## src/rtl/lsu_store_ctrl_if.sv

```systemverilog
// rtl/lsu_store_ctrl_if.sv - store request and bus write signals for lsu_store_ctrl
interface lsu_store_ctrl_if #(
  parameter int XLEN   = 32,
  parameter int ADDR_W = 32
);
  localparam int NB = XLEN / 8;

  logic              i_valid;
  logic              o_ready;
  logic [2:0]        i_funct3;
  logic [ADDR_W-1:0] i_addr;
  logic [XLEN-1:0]   i_data;
  logic              o_bus_req;
  logic              i_bus_ack;
  logic [ADDR_W-1:0] o_bus_addr;
  logic [XLEN-1:0]   o_bus_wdata;
  logic [NB-1:0]     o_bus_be;
  logic              o_done;
  logic              o_trap;
  logic              o_trap_cause;
  logic [ADDR_W-1:0] o_trap_addr;

  // The store controller's view.
  modport slave (
    input  i_valid, i_funct3, i_addr, i_data, i_bus_ack,
    output o_ready, o_bus_req, o_bus_addr, o_bus_wdata, o_bus_be,
           o_done, o_trap, o_trap_cause, o_trap_addr
  );

  modport master (
    output i_valid, i_funct3, i_addr, i_data, i_bus_ack,
    input  o_ready, o_bus_req, o_bus_addr, o_bus_wdata, o_bus_be,
           o_done, o_trap, o_trap_cause, o_trap_addr
  );
endinterface

```

## src/rtl/lsu_store_ctrl.sv

```systemverilog
// rtl/lsu_store_ctrl.sv - store unit: lane placement, misaligned split/trap, bus write beats
module lsu_store_ctrl #(
  parameter int XLEN             = 32,
  parameter int ADDR_W           = 32,
  parameter bit SPLIT_MISALIGNED = 1'b1
) (
  input logic             i_clk,
  input logic             i_rst,
  lsu_store_ctrl_if.slave bus
);
  localparam int NB   = XLEN / 8;
  localparam int OFFW = $clog2(NB);

  typedef enum logic [2:0] {IDLE, BEAT0, BEAT1, DONE, TRAP} state_t;

  state_t            state;
  logic [NB-1:0]     be_hi;
  logic [XLEN-1:0]   wd_hi;
  logic [ADDR_W-1:0] addr_hi;

  logic [OFFW-1:0]   off;
  logic [NB-1:0]     size_mask;
  logic [XLEN-1:0]   data_masked;
  logic [2*NB-1:0]   be_wide;
  logic [2*XLEN-1:0] wd_wide;
  logic [4:0]        span;
  logic              misaligned;
  logic              illegal;
  logic [ADDR_W-1:0] base_addr;

  // The request is fully decoded at acceptance; both beats are captured from this.
  always_comb begin
    off         = bus.i_addr[OFFW-1:0];
    size_mask   = '0;
    data_masked = '0;
    for (int i = 0; i < NB; i++) begin
      size_mask[i]         = (i < (1 << bus.i_funct3[1:0]));
      data_masked[8*i +: 8] = size_mask[i] ? bus.i_data[8*i +: 8] : 8'h00;
    end
    be_wide    = {{NB{1'b0}}, size_mask} << off;
    wd_wide    = {{XLEN{1'b0}}, data_masked} << {off, 3'b000};
    span       = 5'(off) + (5'd1 << bus.i_funct3[1:0]);
    misaligned = span > 5'(NB);
    illegal    = bus.i_funct3[2] | ((XLEN == 32) && (bus.i_funct3[1:0] == 2'b11));
    base_addr  = {bus.i_addr[ADDR_W-1:OFFW], {OFFW{1'b0}}};
  end

  always_ff @(posedge i_clk) begin
    if (i_rst) begin
      state            <= IDLE;
      be_hi            <= '0;
      wd_hi            <= '0;
      addr_hi          <= '0;
      bus.o_ready      <= 1'b1;
      bus.o_bus_req    <= 1'b0;
      bus.o_bus_addr   <= '0;
      bus.o_bus_wdata  <= '0;
      bus.o_bus_be     <= '0;
      bus.o_done       <= 1'b0;
      bus.o_trap       <= 1'b0;
      bus.o_trap_cause <= 1'b0;
      bus.o_trap_addr  <= '0;
    end else begin
      bus.o_done <= 1'b0;
      bus.o_trap <= 1'b0;
      case (state)
        IDLE: begin
          if (bus.i_valid) begin
            bus.o_ready <= 1'b0;
            if (illegal || (misaligned && !SPLIT_MISALIGNED)) begin
              state            <= TRAP;
              bus.o_trap       <= 1'b1;
              bus.o_trap_cause <= illegal;
              bus.o_trap_addr  <= bus.i_addr;
            end else begin
              state           <= BEAT0;
              bus.o_bus_req   <= 1'b1;
              bus.o_bus_addr  <= base_addr;
              bus.o_bus_be    <= be_wide[NB-1:0];
              bus.o_bus_wdata <= wd_wide[XLEN-1:0];
              be_hi           <= be_wide[2*NB-1:NB];
              wd_hi           <= wd_wide[2*XLEN-1:XLEN];
              addr_hi         <= base_addr + ADDR_W'(NB);
            end
          end
        end
        BEAT0: begin
          if (bus.i_bus_ack) begin
            if (be_hi != '0) begin
              state           <= BEAT1;
              bus.o_bus_addr  <= addr_hi;
              bus.o_bus_be    <= be_hi;
              bus.o_bus_wdata <= wd_hi;
            end else begin
              state           <= DONE;
              bus.o_done      <= 1'b1;
              bus.o_bus_req   <= 1'b0;
              bus.o_bus_addr  <= '0;
              bus.o_bus_be    <= '0;
              bus.o_bus_wdata <= '0;
            end
          end
        end
        BEAT1: begin
          if (bus.i_bus_ack) begin
            state           <= DONE;
            bus.o_done      <= 1'b1;
            bus.o_bus_req   <= 1'b0;
            bus.o_bus_addr  <= '0;
            bus.o_bus_be    <= '0;
            bus.o_bus_wdata <= '0;
          end
        end
        DONE: begin
          state       <= IDLE;
          bus.o_ready <= 1'b1;
        end
        TRAP: begin
          state            <= IDLE;
          bus.o_ready      <= 1'b1;
          bus.o_trap_cause <= 1'b0;
          bus.o_trap_addr  <= '0;
        end
        default: begin
          state       <= IDLE;
          bus.o_ready <= 1'b1;
        end
      endcase
    end
  end
endmodule

```

## src/flat_wrapper.sv

```systemverilog
// flat-port wrapper written by rule: the top's interface ports become plain ports
module lsu_store_ctrl_flat 
#(
  parameter int XLEN             = 32,
  parameter int ADDR_W           = 32,
  parameter bit SPLIT_MISALIGNED = 1'b1
)
  (i_clk, i_rst, bus_i_valid, bus_i_funct3, bus_i_addr, bus_i_data, bus_i_bus_ack, bus_o_ready, bus_o_bus_req, bus_o_bus_addr, bus_o_bus_wdata, bus_o_bus_be, bus_o_done, bus_o_trap, bus_o_trap_cause, bus_o_trap_addr);
  lsu_store_ctrl_if #(.XLEN(XLEN), .ADDR_W(ADDR_W)) bus_i ();
  input logic i_clk;
  input logic i_rst;
  input wire logic [$bits(bus_i.i_valid)-1:0] bus_i_valid;
  input wire logic [$bits(bus_i.i_funct3)-1:0] bus_i_funct3;
  input wire logic [$bits(bus_i.i_addr)-1:0] bus_i_addr;
  input wire logic [$bits(bus_i.i_data)-1:0] bus_i_data;
  input wire logic [$bits(bus_i.i_bus_ack)-1:0] bus_i_bus_ack;
  output wire logic [$bits(bus_i.o_ready)-1:0] bus_o_ready;
  output wire logic [$bits(bus_i.o_bus_req)-1:0] bus_o_bus_req;
  output wire logic [$bits(bus_i.o_bus_addr)-1:0] bus_o_bus_addr;
  output wire logic [$bits(bus_i.o_bus_wdata)-1:0] bus_o_bus_wdata;
  output wire logic [$bits(bus_i.o_bus_be)-1:0] bus_o_bus_be;
  output wire logic [$bits(bus_i.o_done)-1:0] bus_o_done;
  output wire logic [$bits(bus_i.o_trap)-1:0] bus_o_trap;
  output wire logic [$bits(bus_i.o_trap_cause)-1:0] bus_o_trap_cause;
  output wire logic [$bits(bus_i.o_trap_addr)-1:0] bus_o_trap_addr;
  assign bus_i.i_valid = bus_i_valid;
  assign bus_i.i_funct3 = bus_i_funct3;
  assign bus_i.i_addr = bus_i_addr;
  assign bus_i.i_data = bus_i_data;
  assign bus_i.i_bus_ack = bus_i_bus_ack;
  assign bus_o_ready = bus_i.o_ready;
  assign bus_o_bus_req = bus_i.o_bus_req;
  assign bus_o_bus_addr = bus_i.o_bus_addr;
  assign bus_o_bus_wdata = bus_i.o_bus_wdata;
  assign bus_o_bus_be = bus_i.o_bus_be;
  assign bus_o_done = bus_i.o_done;
  assign bus_o_trap = bus_i.o_trap;
  assign bus_o_trap_cause = bus_i.o_trap_cause;
  assign bus_o_trap_addr = bus_i.o_trap_addr;
  lsu_store_ctrl #(.XLEN(XLEN), .ADDR_W(ADDR_W), .SPLIT_MISALIGNED(SPLIT_MISALIGNED)) u_core (.i_clk(i_clk), .i_rst(i_rst), .bus(bus_i));
endmodule
```

## config.mk

```make
export PLATFORM = asap7
export DESIGN_NAME = lsu_store_ctrl_flat
export DESIGN_NICKNAME = d
export VERILOG_FILES = /design/src/rtl/lsu_store_ctrl_if.sv /design/src/rtl/lsu_store_ctrl.sv /design/src/flat_wrapper.sv
export SDC_FILE = /design/constraint.sdc
export NUM_CORES = 1
export LEC_CHECK = 0
export ABC_AREA = 1
export BUFFER_PORTS_ARGS = -buffer_cell BUFx2_ASAP7_75t_R
export CAP_MARGIN = 20
export CORE_UTILIZATION = 47
export CORNER = BC
export DETAILED_ROUTE_END_ITERATION = 8
export PLACE_DENSITY = 0.67
export SYNTH_ARGS = -nofsm -noshare
export SYNTH_HDL_FRONTEND = slang
export SYNTH_SLANG_ARGS = --single-unit
```

## constraint.sdc

```tcl
# times in ps, capacitances in fF
create_clock -name i_clk -period 440 [get_ports i_clk]
set_input_delay 66 -clock i_clk [delete_from_list [all_inputs] [get_ports i_clk]]
set_output_delay 66 -clock i_clk [all_outputs]
set_load 1 [all_outputs]
```

## asap7_excerpts/config.mk

```make
# Excerpt of asap7/config.mk
# The design's config.mk overrides what is set with ?=.
export DONT_USE_CELLS          = *x1p*_ASAP7* *xp*_ASAP7*
export DONT_USE_CELLS          += SDF* ICG*
export IO_PLACER_H             ?= M4
export IO_PLACER_V             ?= M5
export PLACE_DENSITY ?= 0.60
export MIN_ROUTING_LAYER       ?= M2
export MIN_CLK_ROUTING_LAYER   ?= M4
export MAX_ROUTING_LAYER       ?= M7
```

## asap7_excerpts/tech.lef

```lef
# Excerpt of asap7/lef/asap7_tech_1x_201209.lef
LAYER M1
  TYPE ROUTING ;
  DIRECTION VERTICAL ;
  PITCH 0.036 ;
  WIDTH 0.018 ;
END M1
LAYER M2
  TYPE ROUTING ;
  DIRECTION HORIZONTAL ;
  WIDTH 0.018 ;
  PITCH 0.045 0.036 ;
END M2
LAYER M3
  TYPE ROUTING ;
  DIRECTION VERTICAL ;
  PITCH 0.036 ;
  WIDTH 0.018 ;
END M3
LAYER M4
  TYPE ROUTING ;
  DIRECTION HORIZONTAL ;
  PITCH 0.048 ;
  WIDTH 0.024 ;
END M4
LAYER M5
  TYPE ROUTING ;
  DIRECTION VERTICAL ;
  PITCH 0.048 ;
  WIDTH 0.024 ;
END M5
LAYER M6
  TYPE ROUTING ;
  DIRECTION HORIZONTAL ;
  PITCH 0.064 ;
  WIDTH 0.032 ;
END M6
LAYER M7
  TYPE ROUTING ;
  DIRECTION VERTICAL ;
  PITCH 0.064 ;
  WIDTH 0.032 ;
  TYPE ROUTING ;
  DIRECTION VERTICAL ;
END M7
# Excerpt of asap7/lef/asap7sc7p5t_28_R_1x_220121a.lef
SITE asap7sc7p5t
  CLASS CORE ;
  SIZE 0.054 BY 0.270 ;
END asap7sc7p5t
```

## asap7_excerpts/setRC.tcl

```tcl
# Excerpt of asap7/setRC.tcl
# Resistance in kohm and capacitance in fF, per um of wire. Final timing uses extracted values instead.
set_layer_rc -layer M2 -resistance 4.62311E-02 -capacitance 1.84542E-01
set_layer_rc -layer M3 -resistance 3.63251E-02 -capacitance 1.53955E-01
set_layer_rc -layer M4 -resistance 2.03083E-02 -capacitance 1.89434E-01
set_layer_rc -layer M5 -resistance 1.93005E-02 -capacitance 1.71593E-01
set_layer_rc -layer M6 -resistance 1.18619E-02 -capacitance 1.76146E-01
set_layer_rc -layer M7 -resistance 1.25311E-02 -capacitance 1.47030E-01
set_wire_rc -signal -resistance 3.23151E-02 -capacitance 1.73323E-01
set_wire_rc -clock -resistance 5.13971E-02 -capacitance 1.44549E-01
```

## asap7_excerpts/cells.lib

```liberty
/* An excerpt, not the whole library; the values are those that the flow read. It holds, for a
   selection of cell families, the type with the most total area after synthesis of the first run.
   Some cells of the worst setup path after layout of the first run are included. Delay tables are
   given for some arcs of that path, cut to the rows and columns near its slews and loads. Of an
   arc's conditions, only those that set its delay on the path are kept. The other tables are
   samples, cut to their first index points. Units and nominal conditions, the same in each file,
   are given once. Other cells, attributes and tables are omitted. */
/* asap7/lib/NLDM/asap7sc7p5t_AO_RVT_FF_nldm_211120.lib.gz */
library (asap7sc7p5t_AO_RVT_FF_nldm_211120) {
  delay_model : table_lookup;
  capacitive_load_unit (1,ff);
  leakage_power_unit : "1pW";
  time_unit : "1ps";
  voltage_unit : "1V";
  input_threshold_pct_fall : 50;
  input_threshold_pct_rise : 50;
  nom_temperature : 0;
  nom_voltage : 0.77;
  output_threshold_pct_fall : 50;
  output_threshold_pct_rise : 50;
  slew_lower_threshold_pct_fall : 10;
  slew_lower_threshold_pct_rise : 10;
  slew_upper_threshold_pct_fall : 90;
  slew_upper_threshold_pct_rise : 90;
  operating_conditions (PVT_0P77V_0C) {
    process : 1;
    temperature : 0;
    voltage : 0.77;
  }
  lu_table_template (delay_template_7x7_x1) {
    variable_1 : input_net_transition;
    variable_2 : total_output_net_capacitance;
  }
  cell (AO21x1_ASAP7_75t_R) {
    area : 0.08748;
    pin (Y) {
      direction : output;
      function : "(A1 * A2) + (B)";
      max_capacitance : 46.08;
      timing () {
        related_pin : "B";
        timing_sense : positive_unate;
        timing_type : combinational;
        when : "(!A1 * A2)";
        cell_rise (delay_template_7x7_x1) {
          index_1 ("10, 20");
          index_2 ("1.44, 2.88, 5.76, 11.52");
          values ( \
            "13.9384, 17.8686, 25.4949, 40.6422", \
            "16.1035, 20.0729, 27.7224, 42.8609" \
          );
        }
      }
    }
    pin (A1) {
      direction : input;
      capacitance : 0.620008;
      rise_capacitance : 0.620008;
      fall_capacitance : 0.611597;
    }
    pin (A2) {
      direction : input;
      capacitance : 0.634173;
      rise_capacitance : 0.634173;
      fall_capacitance : 0.634001;
    }
    pin (B) {
      direction : input;
      capacitance : 0.634463;
      rise_capacitance : 0.626818;
      fall_capacitance : 0.634463;
    }
  }
  cell (AOI21x1_ASAP7_75t_R) {
    area : 0.11664;
    leakage_power () {
      value : 80.7926;
    }
    pin (Y) {
      direction : output;
      function : "(!A1 * !B) + (!A2 * !B)";
      max_capacitance : 23.04;
    }
    pin (A1) {
      direction : input;
      capacitance : 1.23979;
      rise_capacitance : 1.22328;
      fall_capacitance : 1.23979;
    }
    pin (A2) {
      direction : input;
      capacitance : 1.08977;
      rise_capacitance : 1.08884;
      fall_capacitance : 1.08977;
    }
    pin (B) {
      direction : input;
      capacitance : 1.24162;
      rise_capacitance : 1.24162;
      fall_capacitance : 1.23913;
    }
  }
}
/* asap7/lib/NLDM/asap7sc7p5t_INVBUF_RVT_FF_nldm_220122.lib.gz */
library (asap7sc7p5t_INVBUF_RVT_FF_nldm_211120) {
  lu_table_template (delay_template_7x7_x1) {
    variable_1 : input_net_transition;
    variable_2 : total_output_net_capacitance;
  }
  cell (BUFx6f_ASAP7_75t_R) {
    area : 0.1458;
    pin (Y) {
      direction : output;
      function : "A";
      max_capacitance : 184.32;
      timing () {
        related_pin : "A";
        timing_sense : positive_unate;
        timing_type : combinational;
        cell_rise (delay_template_7x7_x1) {
          index_1 ("160, 320");
          index_2 ("11.52, 23.04, 46.08");
          values ( \
            "34.1025, 39.6278, 50.11", \
            "40.9109, 46.8083, 57.3144" \
          );
        }
      }
    }
    pin (A) {
      direction : input;
      capacitance : 1.33316;
      rise_capacitance : 1.33316;
      fall_capacitance : 1.32962;
    }
  }
  cell (INVx2_ASAP7_75t_R) {
    area : 0.05832;
    pin (Y) {
      direction : output;
      function : "!A";
      max_capacitance : 92.16;
      timing () {
        related_pin : "A";
        timing_sense : negative_unate;
        timing_type : combinational;
        cell_rise (delay_template_7x7_x1) {
          index_1 ("40, 80");
          index_2 ("2.88, 5.76");
          values ( \
            "14.9511, 21.1601", \
            "20.1642, 28.4331" \
          );
        }
      }
    }
    pin (A) {
      direction : input;
      capacitance : 1.32045;
      rise_capacitance : 1.31949;
      fall_capacitance : 1.32045;
    }
  }
}
/* asap7/lib/NLDM/asap7sc7p5t_OA_RVT_FF_nldm_211120.lib.gz */
library (asap7sc7p5t_OA_RVT_FF_nldm_211120) {
  lu_table_template (delay_template_7x7_x1) {
    variable_1 : input_net_transition;
    variable_2 : total_output_net_capacitance;
  }
  cell (OAI21x1_ASAP7_75t_R) {
    area : 0.11664;
    pin (Y) {
      direction : output;
      function : "(!A1 * !A2) + (!B)";
      max_capacitance : 46.08;
      timing () {
        related_pin : "A2";
        timing_sense : negative_unate;
        timing_type : combinational;
        cell_rise (delay_template_7x7_x1) {
          index_1 ("10, 20, 40");
          index_2 ("23.04, 46.08");
          values ( \
            "65.5727, 123.861", \
            "68.0325, 126.366", \
            "72.717, 131.206" \
          );
        }
        cell_fall (delay_template_7x7_x1) {
          index_1 ("40, 80, 160");
          index_2 ("0.72, 1.44, 2.88");
          values ( \
            "10.1684, 12.3779, 16.1787", \
            "12.2802, 15.118, 19.957", \
            "14.4928, 18.3007, 24.6923" \
          );
        }
      }
    }
    pin (A1) {
      direction : input;
      capacitance : 1.23921;
      rise_capacitance : 1.23921;
      fall_capacitance : 1.22492;
    }
    pin (A2) {
      direction : input;
      capacitance : 1.07892;
      rise_capacitance : 1.07761;
      fall_capacitance : 1.07892;
    }
    pin (B) {
      direction : input;
      capacitance : 1.37889;
      rise_capacitance : 1.37827;
      fall_capacitance : 1.37889;
    }
  }
}
/* asap7/lib/NLDM/asap7sc7p5t_SIMPLE_RVT_FF_nldm_211120.lib.gz */
library (asap7sc7p5t_SIMPLE_RVT_FF_nldm_250407) {
  lu_table_template (delay_template_7x7) {
    variable_1 : input_net_transition;
    variable_2 : total_output_net_capacitance;
  }
  power_lut_template (power_template_7x7) {
    variable_1 : input_transition_time;
    variable_2 : total_output_net_capacitance;
  }
  cell (NAND2x2_ASAP7_75t_R) {
    area : 0.1458;
    pin (Y) {
      direction : output;
      function : "(!A) + (!B)";
      max_capacitance : 92.16;
      timing () {
        related_pin : "B";
        timing_sense : negative_unate;
        timing_type : combinational;
        cell_fall (delay_template_7x7) {
          index_1 ("20, 40, 80");
          index_2 ("2.88, 5.76, 11.52");
          values ( \
            "10.1078, 13.9841, 20.1783", \
            "12.4305, 17.5801, 25.558", \
            "14.888, 21.7986, 32.4248" \
          );
        }
      }
    }
    pin (A) {
      direction : input;
      capacitance : 2.09909;
      rise_capacitance : 2.09909;
      fall_capacitance : 2.03619;
    }
    pin (B) {
      direction : input;
      capacitance : 2.22176;
      rise_capacitance : 2.21795;
      fall_capacitance : 2.22176;
    }
  }
  cell (NOR2x1_ASAP7_75t_R) {
    area : 0.08748;
    cell_leakage_power : 45.8729;
    leakage_power () {
      value : 45.8729;
    }
    pin (Y) {
      direction : output;
      function : "(!A * !B)";
      max_capacitance : 46.08;
      internal_power () {
        related_pin : "B";
        rise_power (power_template_7x7) {
          index_1 ("5, 10, 20");
          index_2 ("0.72, 1.44");
          values ( \
            "0.582777, 0.596245", \
            "0.567803, 0.578972", \
            "0.565157, 0.570824" \
          );
        }
      }
    }
    pin (A) {
      direction : input;
      capacitance : 1.08944;
      rise_capacitance : 1.05275;
      fall_capacitance : 1.08944;
    }
    pin (B) {
      direction : input;
      capacitance : 1.10419;
      rise_capacitance : 1.10419;
      fall_capacitance : 1.10223;
    }
  }
}
/* asap7/lib/NLDM/asap7sc7p5t_SEQ_RVT_FF_nldm_220123.lib */
library (asap7sc7p5t_SEQ_RVT_FF_nldm_220123) {
  lu_table_template (delay_template_7x7) {
    variable_1 : input_net_transition;
    variable_2 : total_output_net_capacitance;
  }
  power_lut_template (passive_power_template_7x1) {
    variable_1 : input_transition_time;
  }
  cell (DFFHQNx1_ASAP7_75t_R) {
    area : 0.2916;
    leakage_power () {
      value : 150.698;
    }
    pin (QN) {
      direction : output;
      function : "IQN";
      max_capacitance : 46.08;
      timing () {
        related_pin : "CLK";
        timing_sense : non_unate;
        timing_type : rising_edge;
        cell_fall (delay_template_7x7) {
          index_1 ("10, 20");
          index_2 ("2.88, 5.76, 11.52, 23.04");
          values ( \
            "43.095, 51.954, 66.7169, 93.9906", \
            "45.8049, 54.6668, 69.46, 96.7046" \
          );
        }
      }
    }
    pin (CLK) {
      direction : input;
      capacitance : 0.52201;
      rise_capacitance : 0.517449;
      fall_capacitance : 0.52201;
      internal_power () {
        when : "(!D * !QN)";
        fall_power (passive_power_template_7x1) {
          index_1 ("5, 10");
          values ( \
            "0.729938, 0.724046" \
          );
        }
      }
    }
    pin (D) {
      direction : input;
      capacitance : 0.62135;
      rise_capacitance : 0.62135;
      fall_capacitance : 0.619256;
    }
    ff (IQN,IQNN) {
      clocked_on : "CLK";
      next_state : "!D";
    }
  }
}
```

* Yosys cells after proc, flatten, opt, wreduce, memory -nomap -nowiden
Index checks and enable logic that the tools add are counted.
Widths: inputs -> output; s select.
** Storage, ports and cells
- Output and inout bits :: 105
- Bits in registers :: 176
- Word-level logic and storage cells :: 94
- Input bits :: 71
** Operators by class
- Eq/ne operators :: 10
- Reductions and logical operators :: 12
- $add $sub $neg :: 1
- Shift-type cells :: 3
- Mux-type cells :: 46
- Magnitude comparators :: 4
- Bitwise logic cells :: 5
** Operators with widths (count)
- $mux 32 :: 11
- $pmux 32 s3 :: 2
- $lt 3x32->1 const A :: 2
- $pmux 32 s2 :: 1
- $shl 32x5->64 :: 1
- $add 32x3->32 const B :: 1
- $lt 1x32->1 const A :: 1
- $lt 2x32->1 const A :: 1
- $mux 8 :: 4
- $shl 1x2->32 const A :: 1
- $mux 4 :: 5
- $mux 1 :: 13
- $mux 3 :: 4
- $pmux 4 s3 :: 1
- $ne 2x2->1 const B :: 5
- $pmux 3 s3 :: 1
- $reduce_and 3->1 :: 3
- $shl 4x2->8 :: 1
- $pmux 1 s2 :: 3
- $reduce_and 6->1 :: 1
- $reduce_and 5->1 :: 1
- $not 1->1 :: 4
- $reduce_bool 4->1 :: 1
- $eq 3x1->1 const B :: 1
- 12 further kinds :: 12

* Longest topological paths before layout
Gate-level depths: netlist of the first run.
- Word-level depth :: 7
- Gate-level depth with buffers :: 9
- Depth with buffers taken out :: 7

* Worst setup path before layout of the first run
No wires, ideal clock.
- Path type :: input-to-reg
- Start point :: in bus_i_valid
- End point :: reg u_core.bus.o_bus_addr[10] (netlist name)
- Arrival :: 210.4 ps
- Cell stages on the path :: 9
- Setup time :: 13.9 ps
- Data required time :: 426.1 ps
- Path buffers :: 3
- Path slack :: 215.7 ps
- Cells stage by stage :: BUFx2 -> INVx1 -> NAND2x1 -> NAND2x1 -> OAI21x1 -> BUFx4f -> BUFx4f -> NAND2x1 -> AOI21x1
** On the way
- Word-level cells in the longest chain between the ends :: 2
** RTL lines
- from (decl) :: line flat_wrapper.sv:12 : input wire logic [$bits(bus_i.i_valid)-1:0] bus_i_valid;
- $ne 2x2->1 (no line)
- $reduce_and 5->1 (no line)
Every way passes these cells.
A chain may end at the register's enable or synchronous reset.

* Final worst setup path of the first run
- Start point :: reg u_core.state[1]
- End point :: reg u_core.bus.o_bus_addr[19] (netlist name)
** On the way
- Word-level cells in the longest chain between the ends :: 3
- Elaborated cells between the ends (all ways) :: 10
- Those cells by class :: eq/ne (6); mux (1); reduce/logical (3)
** RTL lines
- from (decl) :: line lsu_store_ctrl.sv:16 : state_t state;
- from (signal assigned) :: line lsu_store_ctrl.sv:50 : state <= IDLE;
- from (signal assigned) :: line lsu_store_ctrl.sv:71 : state <= TRAP;
- from (signal assigned) :: line lsu_store_ctrl.sv:76 : state <= BEAT0;
- $eq 3x2->1 (tied with other cells) :: line lsu_store_ctrl.sv:66 : case (state)
- $ne 2x2->1 (no line) / $reduce_bool 3->1 (equally long branches)
- $reduce_and 5->1 (no line)
Several ways; a longest one is shown, not always the timed one.

* The excerpt's cells in the synthesized netlist of the first run
** Cells by type
- DFFHQNx1 :: count 163, total area 47.531 um^2
- NOR2x1 :: count 159, total area 13.909 um^2
- AOI21x1 :: count 117, total area 13.647 um^2
- OAI21x1 :: count 88, total area 10.264 um^2
- AO21x1 :: count 64, total area 5.599 um^2
- NAND2x2 :: count 4, total area 0.583 um^2
- BUFx6f :: count 3, total area 0.437 um^2
- INVx2 :: count 3, total area 0.175 um^2
- types not in the excerpt (23) :: count 598, total area 51.467 um^2
- total :: count 1199, total area 143.613 um^2

* Slew, load and delay along the final worst setup path of the first run
With extracted wires. A load is pins plus wire; the timer also models wire resistance, so a delay can differ from the table's value at that load.
** Launch
- Path type :: reg-to-reg
- Clock arrival at the launching flip-flop :: 62.6 ps
** Arcs
- DFFHQNx1 :: arc CLK to QN, edges rise to fall, input wire delay 0.0 ps, input transition 13.2 ps, fanout 5, load 7.05 fF, arc delay 55.8 ps, arrival at the output 118.4 ps
- INVx2 :: arc A to Y, edges fall to rise, input wire delay 0.7 ps, input transition 46.1 ps, fanout 4, load 2.90 fF, arc delay 15.7 ps, arrival at the output 134.9 ps
- AO21x1 :: arc B to Y, edges rise to rise, input wire delay 0.2 ps, input transition 19.2 ps, fanout 3, load 4.44 fF, arc delay 23.9 ps, arrival at the output 158.9 ps
- NAND2x2 :: arc B to Y, edges rise to fall, input wire delay 0.3 ps, input transition 30.7 ps, fanout 5, load 7.00 fF, arc delay 17.1 ps, arrival at the output 176.3 ps
- OAI21x1 :: arc A2 to Y, edges fall to rise, input wire delay 0.6 ps, input transition 24.7 ps, fanout 19, load 25.82 fF, arc delay 73.2 ps, arrival at the output 250.1 ps
- BUFx6f :: arc A to Y, edges rise to rise, input wire delay 1.9 ps, input transition 162.5 ps, fanout 33, load 41.79 fF, arc delay 38.7 ps, arrival at the output 290.7 ps
- OAI21x1 :: arc A2 to Y, edges rise to fall, input wire delay 20.6 ps, input transition 80.6 ps, fanout 1, load 1.32 fF, arc delay 14.6 ps, arrival at the output 325.9 ps
- AOI21x1 :: arc A1 to Y, edges fall to rise, input wire delay 0.1 ps, input transition 19.8 ps, fanout 1, load 0.72 fF, arc delay 9.5 ps, arrival at the output 335.5 ps
** End of the path
- Arrival :: 335.6 ps
- Data required time :: 488.4 ps
- Path slack :: 152.9 ps

==> metrics.txt, run 1 <==
Max Cap Violations=0; commonest non-fill, non-tap cell in the layout=BUFx2; Clk Latency, worst-skew pair=63 ps; CP most frequent cell=OAI21x1; status=finished, final reports clean; Final min period=287.2 ps; Total GRT Usage=10.16%; post-CTS resize count=0; cells after synthesis=1199; Crit path largest cell delay=73 ps; DP Wirelength=2253 um; CP Max Fanout=33; vias in the first global route=9582; CP max-delay cell=OAI21x1; worst hold path class=input port to flop; fraction of layout instances using a drive strength above 1=26.07%; Crit path required time=488 ps; placer congestion estimate=0.5680; Worst Path Buf+Inv=2; Initial DRT Pass Iterations=3; grt total ovfl=0; VDD IR max=3.401 mV; Max Root-Sink Buffers=2; Port Buffers=173; layout net count=1394; Max Freq=3483 MHz; CTS Root Buffer Type=BUFx4; Initial Util=47.65%; crit-path leading delay family=compound AO/OA/AOI/OAI gates; CP Capture Type=flop; Final TNS setup=0 ps; Core Region=301.4 um^2; H-tree level count=4; Die X-Extent=19.48 um; Post-Synthesis Cell Area=143.6 um^2; Via density=6.929; worst slew pin tran=204.9 ps; area grow syn2layout=12.89%; CTS clk-pin slew, worst paths=13 ps; die area=379.5 um^2; # DRC=0; clock skew=3.448 ps; Slew Viols, Final=0; Final setup violation count=0; Core Rows=64; largest net degree at the start of global routing=98; CTS tree=built; TritonCTS Sinks=163; post-route ant nets=0; DRT iter0 DRCs=197; diode count=0; post-CTS setup buffer count=0; PD cells=11020 mW/mm^2; Synthesis Warnings=1; Arr. time, crit path=336 ps; number of library cell types mapped by synthesis=31; Post-Syn Area per Cell=0.1198 um^2; WL final=3140 um; fin crit share=65.26%; #FFs+latches synth=163; worst hold start=bus_i_addr[2]; commonest cells after routing, fill and taps aside=173 x BUFx2, 171 x INVx1, 163 x DFFHQNx1; critical setup path kind=flop to flop; number of hold buffers added after cts=0; relative slew slack=35.98%; worst path cell trace=INVx2, AO21x1, NAND2x2, OAI21x1, BUFx6f, OAI21x1, AOI21x1; Filler cells=1659; utilization after layout=53.79%; Vias=10.14k; post-synthesis sequential area ratio=33.10%; r2r startpoint=u_core.state[1]; Worst Setup SP=u_core.state[1]; CTS Buf Count=17; RSZ-0062 raised after global routing=no; Fin. Hold Viols=0; Top Ports=176; Die H=19.48 um; Routed WL per cell=2.146 um; Leak=95.50 nW; Startpoint Class=flop; first-pass GRT wire length=4954 um
## per-stage QoR
step / hold slack (ps) / std cells / area [um^2] / power, mW / setup slack (ps)
after global placement: 41.75 / 1432 / 155.2 / 1.190 / 136.5
after global routing: 13.33 / 1463 / 162.1 / 1.836 / 143.5
after detailed placement: 42.51 / 1432 / 155.2 / 1.193 / 134.5
after floorplan: 40.48 / 1200 / 143.7 / 1.098 / 215.7
final: 16.16 / 1463 / 162.1 / 1.787 / 152.9
after CTS: 14.50 / 1463 / 162.1 / 1.795 / 161.3
## layer usage
layer	share of wire, %	wire length (um)	global-route usage [%]
M4	7.3	228	2.655
M3	51	1609	21.66
M2	39	1214	22.41
M6	0	0	0
M7	0	0	0
M5	2.8	87	2.325
## state kept, by name, indices dropped and copies added (netlist names), 3 cells and up
register and flops:
u_core.addr_hi 30, u_core.bus.o_trap_addr 32, u_core.wd_hi 24, u_core.state 3
u_core.bus.o_bus_be 4, u_core.be_hi 3, u_core.bus.o_bus_wdata 32, u_core.bus.o_bus_addr 30
## worst paths after layout
kind	endpoint	slack [ps]	depth (start not counted)
setup / recovery	u_core.bus.o_bus_addr[19]	153	7
hold / removal	u_core.addr_hi[2]	16	2
hold reg to reg	u_core.wd_hi[15]	43	1
setup reg to reg	u_core.bus.o_bus_addr[19]	153	7
## layout make-up
type | count | area [um^2] | area share [%]
clock buffers | 23 | 5.424 | 3.345
clock inverters | 8 | 1.473 | 0.9083
inverters | 176 | 7.786 | 4.802
multi-input cells | 778 | 82.01 | 50.58
flip-flops and latches | 163 | 47.53 | 29.32
well taps | 128 | 3.732 | 2.302
tie cells | 2 | 0.08748 | 0.05396
repair buffers | 185 | 14.08 | 8.687
## worst register-to-register path: stages, from the launching register on
cell and delay (ps):
DFFHQNx1 56, INVx2 16, AO21x1 24, NAND2x2 17, OAI21x1 74, BUFx6f 41
OAI21x1 35, AOI21x1 10
## power breakdown
group          switching [mW]  internal, mW
Sequential             0.0307         0.648
Clock                   0.247         0.368
Combinational           0.313         0.181
Total                   0.591          1.20
## cell families after synthesis
group / share of synthesized area, %
simple gates: 23.62
other cells: 0.03046
compound gates: 30.67
buf+inv: 9.898
xor+xnor: 2.680
flops: 33.10
## Yosys cell counts (all sizes together)
library cell | count | area share [%]
BUF | 81 | 4.5
NAND2 | 138 | 8.6
OAI21 | 88 | 7.1
NOR3 | 5 | 0.56
AND2 | 29 | 1.8
TIELO | 1 | 0.030
OR2 | 9 | 0.55
INV | 176 | 5.4
NAND3 | 5 | 0.56
OR4 | 11 | 0.78
AO221 | 1 | 0.10
DFFHQN | 163 | 33
OA22 | 1 | 0.10
AOI211 | 1 | 0.12
OR3 | 1 | 0.061
AOI221 | 9 | 1.3
AO21 | 64 | 3.9
AND3 | 13 | 0.79
OAI22 | 45 | 4.6
NOR2 | 162 | 10
XOR2 | 24 | 2.7
OA21 | 51 | 3.6
OA211 | 4 | 0.32
AOI21 | 117 | 9.5
Power figures use the tool's default switching activity.
==> run 2, diff against run 1 <==
--- a/config.mk
+++ b/config.mk
@@ -11,7 +11,7 @@
 export CORE_UTILIZATION = 47
 export CORNER = BC
 export DETAILED_ROUTE_END_ITERATION = 8
-export PLACE_DENSITY = 0.67
+export PLACE_DENSITY = 0.69
 export SYNTH_ARGS = -nofsm -noshare
 export SYNTH_HDL_FRONTEND = slang
 export SYNTH_SLANG_ARGS = --single-unit
==> constraint.sdc (replaced) <==
# times in ps, capacitances in fF
create_clock -name i_clk -period 262 [get_ports i_clk]
set_input_delay 39.3 -clock i_clk [delete_from_list [all_inputs] [get_ports i_clk]]
set_output_delay 39.3 -clock i_clk [all_outputs]
set_load 1 [all_outputs]
==> run 2 against run 1 <==
Routed wire length increased by 1.6%. Design area increased by 1.7%. Register-to-register slack got worse by 120 ps. Total power increased by 65%. Sequential share of layout area decreased by 0.50 points. Hold slack got worse by 14 ps. Die area unchanged. Non-clock buffer count increased by 39. Largest cell class unchanged. Largest power group unchanged. Highest routed layer unchanged.
==> metrics.txt, run 2 (synthesis gave the netlist of run 1 again) <==
CTS Root Buffer Type=BUFx4; dpl ws=35.17 ps; relative slew slack=16.95%; Die H=19.48 um; Pint=1.907 mW; CTS tree=built; diode count=0; Startpoint Class=flop; commonest cells after routing, fill and taps aside=188 x BUFx2, 171 x INVx1, 163 x DFFHQNx1; Top Ports=176; Die X-Extent=19.48 um; Arr. time, crit path=278 ps; largest registers=u_core.bus.o_bus_wdata: 32 flops, u_core.bus.o_trap_addr: 32 flops; length in cells of the worst reg-to-reg path=8; largest net degree at the start of global routing=84; r2r startpoint=u_core.state[0]; CP Capture Type=flop; Routed WL per cell=2.122 um; utilization after layout=54.72%; Final min period=229.6 ps; Total Power=2.953 mW; WL final=3190 um; post-CTS setup buffer count=0; Clk pwr share=32.8%; Reg power frac=38.6%; die area=379.5 um^2; Via density=6.938; final hold slack=2.014 ps; crit path capture=u_core.bus.o_bus_wdata[13]; Core Rows=64; vias in the first global route=9797; Initial DRT Pass Iterations=4; first-pass GRT wire length=5014 um; Fin. Hold Viols=0; Port Buffers=173; NetSw=1.045 mW; post-route ant nets=0; worst slew pin tran=265.7 ps; Initial Util=47.65%; area grow syn2layout=14.84%; fin crit share=87.63%; PD cells=17900 mW/mm^2; Post-Layout Cell Count=1503; r2r setup slk=32 ps; Final WS setup=32.41 ps; Core Region=301.4 um^2; status=finished, final reports clean; Slew Viols, Final=0; Reg2Reg Capture Point=u_core.bus.o_bus_wdata[13]; CTS Buf Count=17; H-tree level count=4; DRT iter0 DRCs=140; DP Wirelength=2385 um; worst hold path class=input port to flop; Max Root-Sink Buffers=2; CP Max Fanout=27; Clk Latency, worst-skew pair=64 ps; Final TNS setup=0 ps; commonest non-fill, non-tap cell in the layout=BUFx2; layout net count=1433; Cells after DPL=1455; clock skew=4.135 ps; power share of the combinational group=28.7%; Worst Setup SP=u_core.state[0]; grt total ovfl=0; critical setup path kind=flop to flop; # DRC=0; Max Freq=4356 MHz; Final Instance Area=164.9 um^2; VDD IR max=6.789 mV; Leak=97.81 nW; fraction of layout instances using a drive strength above 1=28.22%; TritonCTS Sinks=163; placed inst area=157.4 um^2; post-CTS resize count=0; number of hold buffers added after cts=14; Sw Ratio=35.39%; Total GRT Usage=10.24%; CTS clk-pin slew, worst paths=18 ps; Crit path required time=310 ps; Final setup violation count=0; RSZ-0062 raised after global routing=no; placer congestion estimate=0.5919; Max Cap Violations=0; Vias=10.43k
==> run 2: changes by cell type in the layout (fill, tap and decap cells not counted) <==
cell and change:
BUFx12 +1, BUFx2 +15, BUFx24 -3, BUFx3 +21, BUFx6f +2, CKINVDCx10 +1, CKINVDCx5p33 -1, INVx3 -2
INVx5 -1, INVx6 +5, INVx8 +2
==> run 2: how the worst min path moves through the flow <==
stage	start	endpoint	slack, ps	depth (start not counted)
after floorplan	bus_i_addr[2]	u_core.addr_hi[2]	35	1
after global placement	u_core.wd_hi[15]	u_core.wd_hi[15]	41	1
after detailed placement	u_core.wd_hi[15]	u_core.wd_hi[15]	42	1
after CTS	bus_i_addr[24]	u_core.addr_hi[24]	0.02	3
after global routing	bus_i_addr[30]	u_core.addr_hi[30]	0.04	3
final	bus_i_data[4]	u_core.bus.o_bus_wdata[4]	2	4
==> run 2: power by group through the flow <==
stage	registers [mW]	logic [mW]	clock network, mW
after CTS	1.14	0.851	0.973
after floorplan	1.17	0.678	0
after global placement	1.17	0.841	0
after detailed placement	1.17	0.845	0
after global routing	1.14	0.889	1.00
final	1.14	0.847	0.967
==> run 2: critical path, stage by stage, from the launching register on <==
cell and delay (ps):
DFFHQNx1 54, NAND2x2 21, NOR2x2 15, NAND2x1 23
NAND2x1 15, OAI21x1 21, BUFx6f 26, OAI21x1 17
AOI21x1 10
==> run 2: layout make-up <==
class                           instances  area [um^2]
Inverter                              176        7.786
Timing Repair Buffer                  224        17.38
Fill cell                            1657        136.5
Clock buffer                           20        4.272
Multi-Input combinational cell        778        82.01
Tap cell                              128        3.732
Clock inverter                         12        2.129
Tie cell                                2      0.08748
Sequential cell                       163        47.53
==> run 2: routing by layer <==
metal	wire length (um)	global-route usage [%]
M5	90	2.282
M4	246	2.594
M2	1214	22.53
M6	0	0
M7	0	0
M3	1638	22.01
==> run 3, diff against run 2 <==
--- a/config.mk
+++ b/config.mk
@@ -8,8 +8,11 @@
 export ABC_AREA = 1
 export BUFFER_PORTS_ARGS = -buffer_cell BUFx2_ASAP7_75t_R
 export CAP_MARGIN = 20
+export CORE_ASPECT_RATIO = 2
+export CORE_MARGIN = 0.75
 export CORE_UTILIZATION = 47
 export CORNER = BC
+export CTS_BUF_LIST = BUFx16f_ASAP7_75t_R
 export DETAILED_ROUTE_END_ITERATION = 8
 export PLACE_DENSITY = 0.69
 export SYNTH_ARGS = -nofsm -noshare
==> run 3 against run 2 <==
Utilization increased by 0.44 points. First-iteration DRC count down 6.4%. Register-to-register slack worse by 21 ps. Combinational power grew 2%. Sequential power hardly changed. Via count shrank 1.5%. Critical endpoint is now u_core.bus.o_bus_be[2]. Largest cell class unchanged.
==> metrics.txt, run 3 (synthesis gave the netlist of run 1 again) <==
status=finished, final reports clean; worst slew pin tran=180.9 ps; fin crit share=95.69%; Total Power=3.172 mW; Max Cap Violations=0; VDD IR max=6.164 mV; Via density=6.660; H-tree level count=4; Max Root-Sink Buffers=2; clock skew=6.606 ps; Routed WL per cell=2.196 um; crit-path leading delay family=compound AO/OA/AOI/OAI gates; Total GRT Usage=11.50%; number of cells on the critical path=8; largest net degree at the start of global routing=54; length in cells of the worst reg-to-reg path=8; Leak=99.59 nW; CP Max Fanout=39; Core Region=302.5 um^2; # DRC=0; fraction of layout instances using a drive strength above 1=27.43%; DRT iter0 DRCs=131; CTS Buf Count=17; worst path cell trace=INVx2, AO21x1, NAND2x2, INVx3, BUFx6f, OAI21x1, NAND2x1, AOI21x1; Slew Viols, Final=0; Fin. Hold Viols=0; worst hold path class=input port to flop; Crit path largest cell delay=54 ps; Die H=26.22 um; crit path capture=u_core.bus.o_bus_be[2]; grt total ovfl=0; Core Rows=91; critical setup path kind=flop to flop; Clk Latency, worst-skew pair=51 ps; Final WS setup=11.30 ps; commonest cells after routing, fill and taps aside=172 x INVx1, 172 x BUFx2, 162 x DFFHQNx1; Filler cells=1728; Worst Setup SP=u_core.state[0]; CTS clk-pin slew, worst paths=9 ps; CP Capture Type=flop; PD cells=19010 mW/mm^2; Final Instance Area=166.9 um^2; first-pass GRT wire length=5156 um; area grow syn2layout=16.19%; Worst Path Buf+Inv=3; Max Freq=3989 MHz; WL final=3387 um; die area=363.4 um^2; r2r startpoint=u_core.state[0]; TritonCTS Sinks=163; Port Buffers=173; M3 WL=1996 um; CTS Root Buffer Type=BUFx16f; M2 Wirelength=1048 um; area of the multi-input gates=82.01 um^2; diode count=0; Seq. cell area=47.55 um^2; Final TNS setup=0 ps; Final min period=250.7 ps; Die X-Extent=13.86 um; dpl ws=22.59 ps; largest registers=u_core.bus.o_bus_wdata: 32 flops, u_core.bus.o_trap_addr: 32 flops; layout net count=1419; Vias=10.27k; Top Ports=176; CP max-delay cell=DFFHQNx1; DP Wirelength=2663 um; CTS tree=built; placed inst area=159.5 um^2; r2r setup slk=11 ps; Reg2Reg Capture Point=u_core.bus.o_bus_be[2]; final hold slack=3.010 ps; relative slew slack=43.45%; Arr. time, crit path=283 ps; placer congestion estimate=0.5781; Startpoint Class=flop; Hold Crit Depth=2; post-CTS setup buffer count=0; Initial Util=47.47%; RSZ-0062 raised after global routing=no; Initial DRT Pass Iterations=2; M4 Wirelength=230 um; Final setup violation count=0; Crit path required time=295 ps; post-route ant nets=0; vias in the first global route=9832
[run 3: cell count changes in the layout (fill, tap and decap cells not counted), sizes merged]
cell and change:
BUF -13, CKINVDC -3, INV +1
[run 3: cell type report]
cell class | count | area share, %
repair buffers | 210 | 10.07
multi-input cells | 778 | 49.15
clock buffers | 21 | 4.037
clock inverters | 10 | 0.3582
tie cells | 2 | 0.05242
well taps | 182 | 3.180
flip-flops and latches | 163 | 28.49
inverters | 176 | 4.666
[run 3: how the worst min path moves through the flow]
| stage | endpoint | from | slack (ps) |
|---|---|---|---|
| finish | u_core.addr_hi[2] | bus_i_addr[2] | 3 |
| global route | u_core.addr_hi[2] | bus_i_addr[2] | 2 |
| CTS | u_core.addr_hi[2] | bus_i_addr[2] | 2 |
| detailed placement | u_core.wd_hi[15] | u_core.wd_hi[15] | 42 |
| global placement | u_core.wd_hi[15] | u_core.wd_hi[15] | 42 |
| floorplan | u_core.addr_hi[2] | bus_i_addr[2] | 35 |
[run 3: where the power goes]
group	total, mW	switching [mW]	leakage, nW	internal, mW
clock network	1.17	0.423	7.19	0.742
logic	0.861	0.540	65.7	0.321
registers	1.15	0.0530	26.7	1.09
total	3.17	1.02	99.6	2.16
[run 3: repair_timing]
action,4_1_cts,5_1_grt
hold buffers,0,0
endpoints found under the hold margin,0,0
endpoints found under the setup margin,0,1
resized for setup,0,1
[run 3: metrics by stage]
stage	util, %	std cells
after global placement	52.73	1511
final	55.16	1542
after global routing	55.16	1542
after floorplan	-	1200
after CTS	55.16	1542
after detailed placement	52.73	1511
[run 3: per-layer routing]
| layer | global-route usage [%] | share of wire [%] | up-vias |
|---|---|---|---|
| M2 | 20.25 | 31 | 5541 |
| M7 | 0 | 0 | - |
| M6 | 0 | 0 | 0 |
| M1 | - | - | 4142 |
| M5 | 3.344 | 3.3 | 2 |
| M3 | 28.20 | 59 | 481 |
| M4 | 3.167 | 6.8 | 104 |
